$ cat config.mk
export PLATFORM = ihp-sg13g2
export DESIGN_NAME = weight_stream_bram
export DESIGN_NICKNAME = d
export VERILOG_FILES = /design/src/rtl/weight_mem_pkg.sv /design/src/rtl/weight_skid_fifo.sv /design/src/rtl/weight_stream_bram.sv
export SDC_FILE = /design/constraint.sdc
export NUM_CORES = 1
export LEC_CHECK = 0
export BUFFER_PORTS_ARGS = -buffer_cell sg13g2_buf_2
export CORE_MARGIN = 20
export CORE_UTILIZATION = 49
export CTS_CLUSTER_SIZE = 6
export DETAILED_ROUTE_END_ITERATION = 10
export PLACE_DENSITY = 0.79
export SLEW_MARGIN = 20
export SYNTH_ARGS = -nofsm -noshare
export SYNTH_HDL_FRONTEND = slang
export SYNTH_SLANG_ARGS = --single-unit
export TNS_END_PERCENT = 100
$ cat constraint.sdc
create_clock -name i_clk -period 1.3 [get_ports i_clk]
set_input_delay 0.26 -clock i_clk [delete_from_list [all_inputs] [get_ports i_clk]]
set_output_delay 0.26 -clock i_clk [all_outputs]
set_load 0.05 [all_outputs]
$ cat src/rtl/weight_mem_pkg.sv
// -----------------------------------------------------------------------------
// weight_mem_pkg
// Shared types and constants for the weight streaming memory.
//   state_t     : burst engine states (IDLE, RUN, DRAIN)
//   SKID_DEPTH  : entries in the output skid FIFO
//   addr_width(): clog2-based address width, never below 1 bit
// -----------------------------------------------------------------------------
package weight_mem_pkg;

   typedef enum logic [1:0] {
      IDLE  = 2'd0,
      RUN   = 2'd1,
      DRAIN = 2'd2
   } state_t;

   localparam int unsigned SKID_DEPTH = 2;

   // Width needed to index 'depth' entries; a single entry still gets 1 bit.
   function automatic int unsigned addr_width(input int unsigned depth);
      return (depth > 1) ? $clog2(depth) : 1;
   endfunction

endpackage

$ cat src/rtl/weight_skid_fifo.sv
// -----------------------------------------------------------------------------
// weight_skid_fifo
// Two-entry valid/ready FIFO with registered output, width-parametrised.
//   i_clk, i_rst     : clock, synchronous active-high reset (flushes contents)
//   i_valid, i_data  : write side; a push is accepted while not full, or when
//                      full and the head is popped in the same cycle
//   o_valid, o_data  : head of the FIFO, driven straight from a register
//   i_ready          : consumer accepts the head
//   o_count          : current occupancy, for credit-based upstream flow control
// -----------------------------------------------------------------------------
module weight_skid_fifo
   import weight_mem_pkg::*;
#(
   parameter  int unsigned W  = 8,
   localparam int unsigned CW = addr_width(SKID_DEPTH + 1)
) (
   input  logic          i_clk,
   input  logic          i_rst,
   input  logic          i_valid,
   input  logic [W-1:0]  i_data,
   output logic          o_valid,
   input  logic          i_ready,
   output logic [W-1:0]  o_data,
   output logic [CW-1:0] o_count
);

   logic [W-1:0]  r_d0;
   logic [W-1:0]  r_d1;
   logic [CW-1:0] r_count;
   logic          w_pop;
   logic          w_push;

   assign o_valid = (r_count != '0);
   assign o_data  = r_d0;
   assign o_count = r_count;
   assign w_pop   = o_valid & i_ready;
   assign w_push  = i_valid & ((r_count != CW'(SKID_DEPTH)) | w_pop);

   // Head (r_d0) only changes on a pop or when the FIFO is empty, so the
   // output stays stable while the consumer stalls.
   always_ff @(posedge i_clk) begin
      if (i_rst) begin
         r_d0    <= '0;
         r_d1    <= '0;
         r_count <= '0;
      end else begin
         r_count <= r_count + CW'(w_push) - CW'(w_pop);
         if (w_pop) begin
            r_d0 <= r_d1;
         end
         if (w_push) begin
            if ((r_count == '0) || (w_pop && (r_count == CW'(1)))) begin
               r_d0 <= i_data;
            end else begin
               r_d1 <= i_data;
            end
         end
      end
   end

endmodule

$ cat src/rtl/weight_stream_bram.sv
// -----------------------------------------------------------------------------
// weight_stream_bram
// One neuron's weight vector in inferred block RAM, with a host write port and
// a burst read engine streaming LEN words from BASE over valid/ready.
// Optional feature macro: WEIGHT_PARITY_EN (even parity per word, o_par_err).
//   i_clk, i_rst        : clock, synchronous active-high reset
//   i_we/i_waddr/i_di   : host write port (addresses >= DEPTH ignored)
//   i_start/i_base/i_len: burst request (single-cycle pulse), ignored while busy
//   o_do/o_do_valid/i_do_ready/o_do_last : streamed weights with backpressure
//   o_busy              : burst in progress
//   o_done              : one-cycle pulse after the last word is accepted
//   o_par_err           : (WEIGHT_PARITY_EN only) parity error, sticky to START
// -----------------------------------------------------------------------------
module weight_stream_bram
   import weight_mem_pkg::*;
#(
   parameter  int unsigned DATA_W    = 16,
   parameter  int unsigned DEPTH     = 28,
   parameter               INIT_FILE = "",
   localparam int unsigned AW        = addr_width(DEPTH)
) (
   input  logic              i_clk,
   input  logic              i_rst,
   input  logic              i_we,
   input  logic [AW-1:0]     i_waddr,
   input  logic [DATA_W-1:0] i_di,
   input  logic              i_start,
   input  logic [AW-1:0]     i_base,
   input  logic [AW:0]       i_len,
   output logic [DATA_W-1:0] o_do,
   output logic              o_do_valid,
   input  logic              i_do_ready,
   output logic              o_do_last,
   output logic              o_busy,
`ifdef WEIGHT_PARITY_EN
   output logic              o_par_err,
`endif
   output logic              o_done
);

`ifdef WEIGHT_PARITY_EN
   localparam int unsigned PAR_W = 1;
`else
   localparam int unsigned PAR_W = 0;
`endif
   localparam int unsigned RAM_W  = DATA_W + PAR_W;
   localparam int unsigned FIFO_W = DATA_W + 1 + PAR_W;
   localparam int unsigned CW     = addr_width(SKID_DEPTH + 1);

   logic [RAM_W-1:0]  r_mem [DEPTH];
   logic [RAM_W-1:0]  r_rd_data;
   logic              r_inflight;
   logic              r_rd_last;
   state_t            r_state;
   logic [AW-1:0]     r_rd_addr;
   logic [AW:0]       r_rem;
   logic              r_busy;
   logic              r_done;

   logic [RAM_W-1:0]  w_wr_word;
   logic              w_start_ok;
   logic              w_issue_idle;
   logic              w_issue_run;
   logic              w_issue;
   logic              w_issue_last;
   logic              w_credit_ok;
   logic [AW-1:0]     w_rd_addr;
   logic              w_pop;
   logic [FIFO_W-1:0] w_fifo_in;
   logic [FIFO_W-1:0] w_head;
   logic [CW-1:0]     w_fifo_count;
   logic              w_head_last;

   function automatic logic [AW-1:0] f_next_addr(input logic [AW-1:0] a);
      return (a == AW'(DEPTH - 1)) ? '0 : a + AW'(1);
   endfunction

`ifdef WEIGHT_PARITY_EN
   assign w_wr_word = {^i_di, i_di};
`else
   assign w_wr_word = i_di;
`endif

   // The first read goes out in the START cycle straight from i_base so the
   // first word reaches o_do two cycles after START.
   assign w_start_ok   = (r_state == IDLE) & i_start;
   assign w_issue_idle = w_start_ok & (i_len != '0);
   assign w_pop        = o_do_valid & i_do_ready;
   // Occupancy counted after this cycle's pop keeps one word per cycle flowing
   // while never letting an in-flight read overrun the two FIFO entries.
   assign w_credit_ok  = (3'(w_fifo_count) + 3'(r_inflight) - 3'(w_pop)) < 3'(SKID_DEPTH);
   assign w_issue_run  = (r_state == RUN) & (r_rem != '0) & w_credit_ok;
   assign w_issue      = w_issue_idle | w_issue_run;
   assign w_rd_addr    = (r_state == IDLE) ? i_base : r_rd_addr;
   assign w_issue_last = (r_state == IDLE) ? (i_len == (AW+1)'(1)) : (r_rem == (AW+1)'(1));

   // Block RAM: write port plus registered read; same-address access is read-first.
   always_ff @(posedge i_clk) begin
      if (i_we && ({1'b0, i_waddr} < (AW+1)'(DEPTH))) begin
         r_mem[i_waddr] <= w_wr_word;
      end
      if (w_issue) begin
         r_rd_data <= r_mem[w_rd_addr];
      end
   end

   // Read pipeline tag: data valid next cycle, with its last-word flag.
   always_ff @(posedge i_clk) begin
      if (i_rst) begin
         r_inflight <= 1'b0;
         r_rd_last  <= 1'b0;
      end else begin
         r_inflight <= w_issue;
         if (w_issue) begin
            r_rd_last <= w_issue_last;
         end
      end
   end

`ifdef WEIGHT_PARITY_EN
   logic w_head_perr;
   logic r_perr_sticky;

   assign w_fifo_in   = {^r_rd_data, r_rd_last, r_rd_data[DATA_W-1:0]};
   assign w_head_perr = w_head[DATA_W+1];
   assign o_par_err   = r_perr_sticky | (o_do_valid & w_head_perr);

   // Parity error stays asserted once a bad word has been delivered.
   always_ff @(posedge i_clk) begin
      if (i_rst) begin
         r_perr_sticky <= 1'b0;
      end else if (w_start_ok) begin
         r_perr_sticky <= 1'b0;
      end else if (w_pop && w_head_perr) begin
         r_perr_sticky <= 1'b1;
      end
   end
`else
   assign w_fifo_in = {r_rd_last, r_rd_data};
`endif

   weight_skid_fifo #(
      .W (FIFO_W)
   ) u_skid (
      .i_clk   (i_clk),
      .i_rst   (i_rst),
      .i_valid (r_inflight),
      .i_data  (w_fifo_in),
      .o_valid (o_do_valid),
      .i_ready (i_do_ready),
      .o_data  (w_head),
      .o_count (w_fifo_count)
   );

   assign w_head_last = w_head[DATA_W];
   assign o_do        = w_head[DATA_W-1:0];
   assign o_do_last   = w_head_last;
   assign o_busy      = r_busy;
   assign o_done      = r_done;

   // Burst engine.
   always_ff @(posedge i_clk) begin
      if (i_rst) begin
         r_state   <= IDLE;
         r_rd_addr <= '0;
         r_rem     <= '0;
         r_busy    <= 1'b0;
         r_done    <= 1'b0;
      end else begin
         r_done <= 1'b0;
         case (r_state)
            IDLE: begin
               if (w_start_ok) begin
                  if (i_len == '0) begin
                     r_done <= 1'b1;
                  end else begin
                     r_rd_addr <= f_next_addr(i_base);
                     r_rem     <= i_len - (AW+1)'(1);
                     r_busy    <= 1'b1;
                     r_state   <= RUN;
                  end
               end
            end
            RUN: begin
               if (r_rem == '0) begin
                  r_state <= DRAIN;
               end else if (w_issue_run) begin
                  r_rd_addr <= f_next_addr(r_rd_addr);
                  r_rem     <= r_rem - (AW+1)'(1);
               end
            end
            DRAIN: begin
               if ((w_pop && w_head_last) || ((w_fifo_count == '0) && !r_inflight)) begin
                  r_done  <= 1'b1;
                  r_busy  <= 1'b0;
                  r_state <= IDLE;
               end
            end
            default: r_state <= IDLE;
         endcase
      end
   end

endmodule

==> results of run 1 <==
[cell type report]
class / instances / area share, %
clock buffers: 117 / 8.808
clock inverters: 2 / 0.02790
inverters: 39 / 0.3627
multi-input cells: 1240 / 30.53
flip-flops and latches: 517 / 43.28
tie cells: 517 / 6.411
repair buffers: 487 / 10.58
[where the power goes]
part           internal, mW  switching [mW]  total [mW]
combinational          4.42            3.61        8.03
sequential             25.6            1.33        26.9
clock                  12.6            5.45        18.1
[kinds of logic after synthesis]
kind of cell	after synthesis	share of synthesized area, %
muxes	580	25.99
DFF	517	55.32
and+or+nand+nor	474	8.584
buffers and inverters	264	5.945
AOI/OAI and AO/OA	181	3.981
xor gates and xnor gates	5	0.1585
other	1	0.01585
[timing repair]
action	CTS	global route
gates cloned	0	0
pin swaps	34	34
setup buffers	17	21
endpoints found under the hold margin	0	0
gates resized for setup	53	29
endpoints found under the setup margin	26	49
[per-layer routing]
layer	track usage [%]	up-vias	routed length, µm
Metal2	26.84	8850	51960
Metal4	0.4287	10	5257
Metal3	16.55	709	42840
Metal1	-	8882	-
Metal5	0.01695	-	62
[synthesized netlist by cell type (all sizes together), types with 8 or more instances]
master and n:
dfrbpq 517, mux2 511, buf 225, nand2 184, nor2 99, nand3 77
a21oi 71, mux4 69, o21ai 58, inv 39, nor3 38, a22oi 22
nand4 21, a221oi 18, nand2b 15, or2 14, a21o 12, nor2b 8
[flip-flops by register name, indices dropped and copies added, names as in the netlist]
signal,cells
r_mem,448
u_skid.o_data,17
u_skid.r_d1,17
r_rd_data,16
r_rem,6
r_rd_addr,5
r_state,2
u_skid.o_count,2
o_busy,1
o_done,1
r_inflight,1
r_rd_last,1
[worst paths after layout]
kind,end
min,u_skid.o_data[7]
min reg2reg,u_skid.r_d1[5]
max,r_rd_data[0]
max reg2reg,r_rd_data[0]
[worst max-delay path: stages, from the launching register on]
cell             delay (ps)
sg13g2_dfrbpq_2         180
sg13g2_nor2_2           160
sg13g2_mux2_2           260
sg13g2_buf_16           100
sg13g2_buf_16            80
sg13g2_buf_16            80
sg13g2_mux2_1           130
sg13g2_a22oi_1          110
sg13g2_a21o_1           160
sg13g2_a22oi_1           80
sg13g2_mux2_1           140
[through the flow]
stage / cells / area, µm²
after floorplan: 2538 / 49590
after global placement: 2763 / 52490
after detailed placement: 2763 / 52490
after CTS: 2899 / 58160
after global routing: 2919 / 58520
final: 2919 / 58520
[placed cells by master (no fill, tap or decap), types with 56 or more instances in the layout]
master / netlist / routed
sg13g2_nand3_1: 77 / 77
sg13g2_mux4_1: 69 / 69
sg13g2_mux2_1: 511 / 505
sg13g2_tiehi: 1 / 517
sg13g2_dfrbpq_1: 517 / 515
sg13g2_o21ai_1: 58 / 58
sg13g2_buf_16: 4 / 132
sg13g2_nor2_1: 94 / 94
sg13g2_nand2_1: 184 / 181
sg13g2_buf_1: 86 / 229
sg13g2_buf_2: 92 / 119
sg13g2_buf_8: 27 / 90
sg13g2_a21oi_1: 71 / 56
==> flow_results.xml, run 1 <==
<?xml version="1.0" encoding="UTF-8"?>
<metrics>
  <group name="status">
    <metric name="status" unit="">finished, violations left</metric>
    <metric name="failing_checks" unit="">max-fanout violations, negative setup slack</metric>
  </group>
  <group name="worst_hold_path">
    <metric name="hold_path_class" unit="">input pin to flip-flop</metric>
    <metric name="hold-path-cell-count" unit="">2</metric>
    <metric name="min_from" unit="">i_rst</metric>
  </group>
  <group name="timing">
    <metric name="timing.final.hold_violations" unit="">0</metric>
    <metric name="tightest_slew" unit="ps">348.9</metric>
    <metric name="period_needed" unit="ps">1616</metric>
    <metric name="fanout_violations" unit="">1</metric>
    <metric name="final_max_slew_viol_count" unit="">0</metric>
    <metric name="grt_setup_unrepaired" unit="">true</metric>
    <metric name="finalCritPeriodShare" unit="%">124.3</metric>
    <metric name="max-slew-margin-rel" unit="%">86.09</metric>
    <metric name="setup-tns-final" unit="ps">-5585</metric>
    <metric name="maxClockFrequency" unit="GHz">0.6189</metric>
    <metric name="post-route-worst-setup-slack" unit="ps">-315.8</metric>
    <metric name="finalClockSkew" unit="ps">9.128</metric>
    <metric name="setup_viol_count_final" unit="">25</metric>
    <metric name="hold_slack" unit="ps">92.96</metric>
  </group>
  <group name="worst_setup_path">
    <metric name="r2r_setup_slk" unit="ps">-320</metric>
    <metric name="worst-endpoint-arrival" unit="ps">1820</metric>
    <metric name="worst_r2r_path_depth" unit="">10</metric>
    <metric name="crit_path_start_kind" unit="">flip-flop</metric>
    <metric name="setup.worst_path.class" unit="">flip-flop to flip-flop</metric>
    <metric name="end_kind" unit="">flip-flop</metric>
    <metric name="critical_path.reg2reg.startpoint" unit="">r_state[1]</metric>
    <metric name="critical_path.startpoint" unit="">r_state[1]</metric>
    <metric name="worst-path-max-fanout" unit="">8</metric>
    <metric name="timing.critical_path.required" unit="ps">1510</metric>
  </group>
  <group name="logic_synthesis">
    <metric name="synth.largest_area_cell" unit="">sg13g2_dfrbpq_1</metric>
    <metric name="yosysTopAreaCellShare" unit="%">55.32</metric>
    <metric name="synthesis.area" unit="µm²">45780</metric>
    <metric name="post_synth_main_area_contributors" unit="">sg13g2_dfrbpq_1 (55%), sg13g2_mux2_1 (20%), sg13g2_mux4_1 (5.7%)</metric>
    <metric name="post_synth.cell_area_avg" unit="µm²">22.64</metric>
    <metric name="yosys_register_bits" unit="">517</metric>
    <metric name="synth_cell_type_count" unit="">34</metric>
    <metric name="dominantRegCellSynth" unit="">sg13g2_dfrbpq_1</metric>
    <metric name="yosysSeqAreaShare" unit="%">55.32</metric>
    <metric name="synthesis.instances" unit="">2022</metric>
    <metric name="synthesis.yosys.warnings" unit="">1</metric>
  </group>
  <group name="clock_network">
    <metric name="quantity_of_hold_fixing_buffers_added_after_cts" unit="">0</metric>
    <metric name="clk_root_buf" unit="">sg13g2_buf_16</metric>
    <metric name="skew_pair_late_insertion_delay" unit="ps">330</metric>
    <metric name="cts_max_level" unit="">4</metric>
    <metric name="numClockSinks" unit="">517</metric>
    <metric name="clockBufferDepth" unit="">3</metric>
    <metric name="numCtsBuffers" unit="">104</metric>
    <metric name="cts.clk_slew.worst_paths" unit="ps">20</metric>
    <metric name="tritoncts" unit="">built</metric>
  </group>
  <group name="global_route">
    <metric name="grt_pass1_vias" unit="">18740</metric>
    <metric name="grt_max_degree" unit="">17</metric>
    <metric name="globalRouteOverflowTotal" unit="">0</metric>
    <metric name="global_route.usage.total" unit="%">10.69</metric>
    <metric name="grt_pass1_wl" unit="µm">148500</metric>
    <metric name="grt_antenna_before_repair" unit="">0</metric>
  </group>
  <group name="floorplan">
    <metric name="placement_rows" unit="">80</metric>
    <metric name="core_area" unit="µm²">92320</metric>
    <metric name="top_level_ports" unit="">57</metric>
    <metric name="die_width" unit="µm">345.7</metric>
    <metric name="nWellTaps" unit="">0</metric>
    <metric name="start_util" unit="%">49.59</metric>
    <metric name="die_area" unit="µm²">119500</metric>
    <metric name="die_h" unit="µm">345.7</metric>
  </group>
  <group name="power">
    <metric name="static-leakage-power" unit="nW">2645</metric>
    <metric name="total_power" unit="mW">53.05</metric>
    <metric name="vdd.ir_drop.worst" unit="mV">29.39</metric>
    <metric name="power.density_cell_area" unit="nW/µm²">906.5</metric>
  </group>
  <group name="route">
    <metric name="final_antenna_net_count" unit="">0</metric>
    <metric name="detail_route.iter0.violations" unit="">1355</metric>
    <metric name="mean_routed_wirelength_per_cell" unit="µm">34.30</metric>
    <metric name="postRouteWirelength" unit="µm">100100</metric>
    <metric name="detailroute.via_count" unit="">18450</metric>
    <metric name="remaining_drc_errors" unit="">0</metric>
    <metric name="drt_first_pass_iters" unit="">5</metric>
    <metric name="avgViaCountPerCell" unit="">6.321</metric>
  </group>
  <group name="final_layout">
    <metric name="number_of_fillers_in_the_final_layout" unit="">4023</metric>
    <metric name="total_area_of_multi_input_combinational_cells" unit="µm²">17870</metric>
    <metric name="sequential_area" unit="µm²">25330</metric>
    <metric name="final_layout_size_suffix_gt1_share" unit="%">14.35</metric>
    <metric name="layout.core_utilization" unit="%">63.39</metric>
    <metric name="n_antenna_cell" unit="">0</metric>
    <metric name="layout-area-overhead-vs-synth" unit="%">27.83</metric>
    <metric name="number_of_nets_in_the_final_layout" unit="">2943</metric>
  </group>
  <group name="place">
    <metric name="dp_worst_setup_slack" unit="ps">-342.1</metric>
    <metric name="place.port_buffers" unit="">56</metric>
    <metric name="finalWeightedCongestion" unit="">0.4979</metric>
    <metric name="hpwl" unit="µm">73560</metric>
  </group>
  <group name="job">
    <metric name="cap_violations" unit="">0</metric>
  </group>
</metrics>
(Power assumes the default switching activity.)
==> inputs of run 2 (changes only) <==
- PLACE_DENSITY: 0.79 -> 0.76
- clock period: 1.3 -> 1.75 ns (I/O delays scaled with it)
==> run 2 against run 1 <==
  * The flow finishes with violations (max-fanout violations)
  * Fmax down 6.1%
  * Clock-buffer cell count shrank 4
  * Sequential cell count did not move
  * Routed wire length decreased by 4.5%
  * Die area unchanged
  * Non-clock buffer count is 103 lower
  * Critical path depth increased by 1
  * Global-route usage down 0.48 points
  * Sequential share of layout area is 1.6 points higher
  * Worst hold slack improved by 96 ps
  * Setup slack gained 340 ps
  * Highest routed layer unchanged
==> flow_results.xml, run 2 (synthesis gave the netlist of run 1 again) <==
<?xml version="1.0" encoding="UTF-8"?>
<metrics>
  <group name="final_layout">
    <metric name="number_of_nets_in_the_final_layout" unit="">2840</metric>
    <metric name="registers.top_by_ff_count" unit="">r_mem</metric>
    <metric name="layout.core_utilization" unit="%">61.20</metric>
    <metric name="number_of_fillers_in_the_final_layout" unit="">4252</metric>
    <metric name="n_antenna_cell" unit="">0</metric>
    <metric name="sequential_area" unit="µm²">25330</metric>
    <metric name="final_layout_size_suffix_gt1_share" unit="%">12.48</metric>
    <metric name="most_common_library_cell_in_the_layout_ignoring_fill_and_taps" unit="">sg13g2_tiehi</metric>
    <metric name="largest_register_ff_count" unit="">448</metric>
    <metric name="post_layout_inst_area" unit="µm²">56490</metric>
    <metric name="post_layout_nonfiller_instances" unit="">2812</metric>
    <metric name="total_area_of_multi_input_combinational_cells" unit="µm²">17780</metric>
    <metric name="most-common-layout-cells" unit="">sg13g2_tiehi (517), sg13g2_dfrbpq_1 (516), sg13g2_mux2_1 (508)</metric>
    <metric name="layout-area-overhead-vs-synth" unit="%">23.39</metric>
  </group>
  <group name="timing">
    <metric name="hold_slack" unit="ps">188.7</metric>
    <metric name="final_max_slew_viol_count" unit="">0</metric>
    <metric name="tightest_slew" unit="ps">470.7</metric>
    <metric name="max-slew-margin-rel" unit="%">81.23</metric>
    <metric name="post-route-worst-setup-slack" unit="ps">28.91</metric>
    <metric name="finalCritPeriodShare" unit="%">98.35</metric>
    <metric name="fanout_violations" unit="">1</metric>
    <metric name="finalClockSkew" unit="ps">6.998</metric>
    <metric name="setup-tns-final" unit="ps">0</metric>
    <metric name="maxClockFrequency" unit="GHz">0.5810</metric>
    <metric name="period_needed" unit="ps">1721</metric>
    <metric name="setup_viol_count_final" unit="">0</metric>
    <metric name="timing.final.hold_violations" unit="">0</metric>
    <metric name="grt_setup_unrepaired" unit="">true</metric>
  </group>
  <group name="worst_setup_path">
    <metric name="crit_path_start_kind" unit="">flip-flop</metric>
    <metric name="setup.worst_path.class" unit="">flip-flop to flip-flop</metric>
    <metric name="chain_of_cells_forming_the_critical_path" unit="">nor2_2 -&gt; buf_2 -&gt; mux2_1 -&gt; buf_8 -&gt; buf_4 -&gt; mux2_1 -&gt; a21oi_1 -&gt; nand4_1 -&gt; nand4_1 -&gt; buf_1 -&gt; and2_1</metric>
    <metric name="worst-path-stages" unit="">11</metric>
    <metric name="slowest_stage" unit="">sg13g2_nand4_1</metric>
    <metric name="worst-endpoint-arrival" unit="ps">1940</metric>
    <metric name="path_buf_inv" unit="">4</metric>
    <metric name="slowest_delay" unit="ps">270</metric>
    <metric name="worst_r2r_path_depth" unit="">11</metric>
    <metric name="worst_path_dominant_cell_family" unit="">simple AND/OR/NAND/NOR gates</metric>
    <metric name="end_kind" unit="">flip-flop</metric>
    <metric name="worst-path-max-fanout" unit="">6</metric>
    <metric name="timing.critical_path.required" unit="ps">1960</metric>
  </group>
  <group name="clock_network">
    <metric name="clockBufferDepth" unit="">3</metric>
    <metric name="clk_root_buf" unit="">sg13g2_buf_16</metric>
    <metric name="cts.clk_slew.worst_paths" unit="ps">20</metric>
    <metric name="numClockSinks" unit="">517</metric>
    <metric name="tritoncts" unit="">built</metric>
    <metric name="cts_max_level" unit="">4</metric>
    <metric name="numCtsBuffers" unit="">104</metric>
    <metric name="quantity_of_hold_fixing_buffers_added_after_cts" unit="">0</metric>
    <metric name="skew_pair_late_insertion_delay" unit="ps">330</metric>
  </group>
  <group name="power">
    <metric name="power.density_cell_area" unit="nW/µm²">687.7</metric>
    <metric name="static-leakage-power" unit="nW">2706</metric>
    <metric name="vdd.ir_drop.worst" unit="mV">13.95</metric>
    <metric name="total_power" unit="mW">38.85</metric>
  </group>
  <group name="route">
    <metric name="wire_length_on_metal3" unit="µm">42030</metric>
    <metric name="remaining_drc_errors" unit="">0</metric>
    <metric name="final_antenna_net_count" unit="">0</metric>
    <metric name="mean_routed_wirelength_per_cell" unit="µm">34.01</metric>
    <metric name="postRouteWirelength" unit="µm">95640</metric>
    <metric name="avgViaCountPerCell" unit="">6.224</metric>
    <metric name="detail_route.iter0.violations" unit="">944</metric>
    <metric name="total_metal4_wirelength_after_detailed_routing" unit="µm">3816</metric>
    <metric name="detailroute.via_count" unit="">17500</metric>
    <metric name="top_signal_layer_used" unit="">Metal5</metric>
    <metric name="drt_first_pass_iters" unit="">5</metric>
    <metric name="drt-metal2-wl" unit="µm">49720</metric>
  </group>
  <group name="global_route">
    <metric name="grt_pass1_wl" unit="µm">141900</metric>
    <metric name="grt_antenna_before_repair" unit="">0</metric>
    <metric name="grt_max_degree" unit="">17</metric>
    <metric name="global_route.usage.total" unit="%">10.21</metric>
    <metric name="globalRouteOverflowTotal" unit="">0</metric>
    <metric name="grt_pass1_vias" unit="">18240</metric>
  </group>
  <group name="status">
    <metric name="status" unit="">finished, violations left</metric>
    <metric name="failing_checks" unit="">max-fanout violations</metric>
  </group>
  <group name="worst_hold_path">
    <metric name="hold-path-cell-count" unit="">2</metric>
    <metric name="hold_path_class" unit="">input pin to flip-flop</metric>
  </group>
  <group name="floorplan">
    <metric name="die_h" unit="µm">345.7</metric>
    <metric name="die_width" unit="µm">345.7</metric>
    <metric name="die_area" unit="µm²">119500</metric>
    <metric name="top_level_ports" unit="">57</metric>
    <metric name="placement_rows" unit="">80</metric>
    <metric name="nWellTaps" unit="">0</metric>
    <metric name="core_area" unit="µm²">92320</metric>
    <metric name="start_util" unit="%">49.59</metric>
  </group>
  <group name="place">
    <metric name="hpwl" unit="µm">71130</metric>
    <metric name="dp_worst_setup_slack" unit="ps">-93.59</metric>
    <metric name="numPlacedInstances" unit="">2672</metric>
    <metric name="place.port_buffers" unit="">56</metric>
    <metric name="cell_area_after_placement" unit="µm²">50960</metric>
    <metric name="finalWeightedCongestion" unit="">0.5198</metric>
  </group>
  <group name="job">
    <metric name="cap_violations" unit="">0</metric>
  </group>
</metrics>
## run 2: layout make-up
cell class / instances / area share [%]
tie: 517 / 6.642
inverter: 39 / 0.3758
clock inverter: 2 / 0.02891
clock buffer: 113 / 9.073
multi-input combinational: 1240 / 31.47
timing repair buffer: 384 / 7.573
sequential: 517 / 44.84
## run 2: repair_timing
action,in CTS,in global routing
setup buffers,3,22
pin swaps,5,12
resized for setup,4,25
endpoints found under the setup margin,12,14
## run 2: path summary, 6_finish.rpt
kind / startpoint / end / slack (ps)
setup / recovery: r_state[1] / r_rd_data[8] / 30
hold / removal: i_rst / u_skid.o_data[15] / 190
setup reg to reg: r_state[1] / r_rd_data[8] / 30
hold reg to reg: u_skid.r_d1[6] / u_skid.r_d1[6] / 300
## run 2: power by group
group / switching (mW) / total, mW / internal (mW)
Sequential: 0.994 / 20.0 / 19.0
Clock: 4.02 / 13.4 / 9.35
Combinational: 2.56 / 5.46 / 2.90
Total: 7.57 / 38.8 / 31.3
## run 2: routing by layer
metal	vias to the layer above	global-route usage, %
Metal1	8687	-
Metal2	8308	25.06
Metal3	497	16.26
Metal4	11	0.4181
Metal5	-	0
==> inputs of run 3 (changes only) <==
- SLEW_MARGIN: 20 -> 15
- clock period: 1.75 -> 2.19 ns (I/O delays scaled with it)
==> run 3 against run 2 <==
  * The flow still finishes with violations (max-fanout violations)
  * Clock skew increased by 2.3 ps
  * Sequential cell count unchanged
  * Routed wire length decreased by 3.6%
  * Critical path depth decreased by 1
  * Non-clock buffer count decreased by 69
  * Sequential power decreased by 20%
  * Register-to-register slack improved by 98 ps
  * Power decreased by 21%
  * Combinational power decreased by 27%
  * Final cell count decreased by 2.5%
  * Sequential share of layout area increased by 1.3 points
  * Global-route usage decreased by 0.29 points
  * Critical path type unchanged
==> flow_results.xml, run 3 (synthesis gave the netlist of run 1 again) <==
<?xml version="1.0" encoding="UTF-8"?>
<metrics>
  <group name="power">
    <metric name="cellInternalPower" unit="mW">24.72</metric>
    <metric name="total_power" unit="mW">30.65</metric>
    <metric name="static-leakage-power" unit="nW">2758</metric>
    <metric name="pwr-share-clk" unit="%">34.8</metric>
    <metric name="vdd.ir_drop.worst" unit="mV">16.42</metric>
    <metric name="pwr-share-comb" unit="%">13.0</metric>
    <metric name="switching_share" unit="%">19.34</metric>
    <metric name="power.density_cell_area" unit="nW/µm²">558.0</metric>
    <metric name="sequentialPowerShare" unit="%">52.1</metric>
    <metric name="switching_power" unit="mW">5.928</metric>
  </group>
  <group name="final_layout">
    <metric name="layout-area-overhead-vs-synth" unit="%">20.00</metric>
    <metric name="most-common-layout-cells" unit="">sg13g2_dfrbpq_1 (517), sg13g2_tiehi (517), sg13g2_mux2_1 (511)</metric>
    <metric name="number_of_nets_in_the_final_layout" unit="">2771</metric>
    <metric name="layout.core_utilization" unit="%">59.51</metric>
    <metric name="post_layout_nonfiller_instances" unit="">2743</metric>
    <metric name="number_of_fillers_in_the_final_layout" unit="">4364</metric>
    <metric name="n_antenna_cell" unit="">0</metric>
    <metric name="registers.top_by_ff_count" unit="">r_mem</metric>
    <metric name="largest_register_ff_count" unit="">448</metric>
    <metric name="final_layout_size_suffix_gt1_share" unit="%">9.187</metric>
  </group>
  <group name="floorplan">
    <metric name="top_level_ports" unit="">57</metric>
    <metric name="die_width" unit="µm">345.7</metric>
    <metric name="nWellTaps" unit="">0</metric>
    <metric name="core_area" unit="µm²">92320</metric>
    <metric name="die_area" unit="µm²">119500</metric>
    <metric name="placement_rows" unit="">80</metric>
    <metric name="die_h" unit="µm">345.7</metric>
    <metric name="start_util" unit="%">49.59</metric>
  </group>
  <group name="global_route">
    <metric name="grt_pass1_wl" unit="µm">137900</metric>
    <metric name="grt_use_metal2" unit="%">24.11</metric>
    <metric name="globalRouteOverflowTotal" unit="">0</metric>
    <metric name="global_route.usage.total" unit="%">9.916</metric>
    <metric name="grt_antenna_before_repair" unit="">0</metric>
    <metric name="globalRoutemetal3Util" unit="%">16.18</metric>
    <metric name="grt.metal4_usage" unit="%">0.1511</metric>
    <metric name="grt_max_degree" unit="">17</metric>
    <metric name="globalRoute.busiestLayer" unit="">Metal2</metric>
    <metric name="grt_pass1_vias" unit="">17780</metric>
  </group>
  <group name="clock_network">
    <metric name="clockBufferDepth" unit="">3</metric>
    <metric name="cts.clk_slew.worst_paths" unit="ps">20</metric>
    <metric name="numClockSinks" unit="">517</metric>
    <metric name="tritoncts" unit="">built</metric>
    <metric name="setup_fix_buffers_added_after_clock_tree_synthesis" unit="">0</metric>
    <metric name="cts_max_level" unit="">4</metric>
    <metric name="quantity_of_hold_fixing_buffers_added_after_cts" unit="">0</metric>
    <metric name="clk_root_buf" unit="">sg13g2_buf_16</metric>
    <metric name="skew_pair_late_insertion_delay" unit="ps">330</metric>
    <metric name="numCtsBuffers" unit="">104</metric>
  </group>
  <group name="status">
    <metric name="status" unit="">finished, violations left</metric>
    <metric name="failing_checks" unit="">max-fanout violations</metric>
  </group>
  <group name="route">
    <metric name="drt_first_pass_iters" unit="">4</metric>
    <metric name="mean_routed_wirelength_per_cell" unit="µm">33.60</metric>
    <metric name="postRouteWirelength" unit="µm">92170</metric>
    <metric name="remaining_drc_errors" unit="">0</metric>
    <metric name="final_antenna_net_count" unit="">0</metric>
    <metric name="detail_route.iter0.violations" unit="">961</metric>
    <metric name="avgViaCountPerCell" unit="">6.219</metric>
    <metric name="detailroute.via_count" unit="">17060</metric>
  </group>
  <group name="timing">
    <metric name="finalClockSkew" unit="ps">9.266</metric>
    <metric name="setup-tns-final" unit="ps">0</metric>
    <metric name="max-slew-margin-rel" unit="%">69.99</metric>
    <metric name="tightest_slew" unit="ps">752.4</metric>
    <metric name="timing.final.hold_violations" unit="">0</metric>
    <metric name="grt_setup_unrepaired" unit="">false</metric>
    <metric name="final_max_slew_viol_count" unit="">0</metric>
    <metric name="setup_viol_count_final" unit="">0</metric>
    <metric name="maxClockFrequency" unit="GHz">0.4846</metric>
    <metric name="finalCritPeriodShare" unit="%">94.23</metric>
    <metric name="fanout_violations" unit="">1</metric>
    <metric name="period_needed" unit="ps">2064</metric>
    <metric name="post-route-worst-setup-slack" unit="ps">126.4</metric>
  </group>
  <group name="place">
    <metric name="dp_worst_setup_slack" unit="ps">45.81</metric>
    <metric name="finalWeightedCongestion" unit="">0.5119</metric>
    <metric name="numPlacedInstances" unit="">2628</metric>
    <metric name="place.port_buffers" unit="">56</metric>
    <metric name="hpwl" unit="µm">69180</metric>
  </group>
  <group name="worst_hold_path">
    <metric name="hold_path_class" unit="">input pin to flip-flop</metric>
  </group>
  <group name="worst_setup_path">
    <metric name="critical_path.most_common_cell" unit="">sg13g2_nor2_2</metric>
    <metric name="worst-path-max-fanout" unit="">8</metric>
    <metric name="slowest_delay" unit="ps">290</metric>
    <metric name="chain_of_cells_forming_the_critical_path" unit="">nor2_2 -&gt; buf_2 -&gt; mux2_1 -&gt; buf_8 -&gt; nor2_2 -&gt; buf_1 -&gt; a221oi_1 -&gt; a21oi_1 -&gt; nor3_2 -&gt; a22oi_1</metric>
    <metric name="timing.critical_path.required" unit="ps">2390</metric>
    <metric name="slowest_stage" unit="">sg13g2_mux2_1</metric>
    <metric name="end_kind" unit="">flip-flop</metric>
    <metric name="setup.worst_path.class" unit="">flip-flop to flip-flop</metric>
    <metric name="crit_path_start_kind" unit="">flip-flop</metric>
    <metric name="worst-endpoint-arrival" unit="ps">2260</metric>
  </group>
  <group name="job">
    <metric name="cap_violations" unit="">0</metric>
  </group>
</metrics>
## run 3: cell count changes in the layout (fill, tap and decap cells not counted), sizes merged
cell,before,now
buf,497,428
## run 3: stage by stage
step	cell area [µm²]	hold WS (ps)
5_1_grt	54940	235.2
6_report	54940	279.2
3_5_place_dp	49790	291.3
2_1_floorplan	49530	277.4
3_3_place_gp	49790	287.1
4_1_cts	54930	216.1
## run 3: worst paths after layout
| kind | depth (start not counted) | to | slack (ps) | from |
|---|---|---|---|---|
| max | 10 | r_rd_data[5] | 130 | r_state[0] |
| min reg2reg | 2 | u_skid.r_d1[7] | 300 | u_skid.r_d1[7] |
| max reg2reg | 10 | r_rd_data[5] | 130 | r_state[0] |
| min | 2 | u_skid.o_data[15] | 280 | i_rst |
## run 3: routing by layer
| layer | routed length (µm) | share of wire (%) | vias to the layer above |
|---|---|---|---|
| Metal4 | 2992 | 3.2 | 0 |
| Metal1 | - | - | 8534 |
| Metal2 | 47130 | 51 | 8091 |
| Metal5 | 0 | 0 | - |
| Metal3 | 42050 | 46 | 433 |
## run 3: area by class of cell
cell class              instances  area [µm²]  area share (%)
tie cells                     517        3752           6.830
clock inverters                 2       16.33         0.02972
flip-flops and latches        517       25330           46.10
repair buffers                315        2772           5.046
multi-input cells            1240       17730           32.28
inverters                      39       212.3          0.3864
clock buffers                 113        5126           9.330
## run 3: critical path, delay by kind of cell, from the launching register on
family                 cells  cell delay (ps)
buffers and inverters      3              520
muxes                      1              290
and+or+nand+nor            3              480
DFF                        1              210
AOI/OAI and AO/OA          3              430
## run 3: power by group through the flow
| stage | sequential (mW) | clock (mW) | combinational, mW |
|---|---|---|---|
| global route | 16.1 | 11.0 | 4.30 |
| global placement | 16.0 | 0 | 3.82 |
| finish | 16.0 | 10.7 | 4.00 |
| CTS | 16.0 | 10.7 | 3.94 |
| floorplan | 15.8 | 0 | 3.12 |
| detailed placement | 16.1 | 0 | 3.89 |
## run 3: what timing repair did
action                     in CTS  in global routing
hold endpoints to repair        0                  0
resized for setup               0                  2
setup endpoints to repair       0                  3
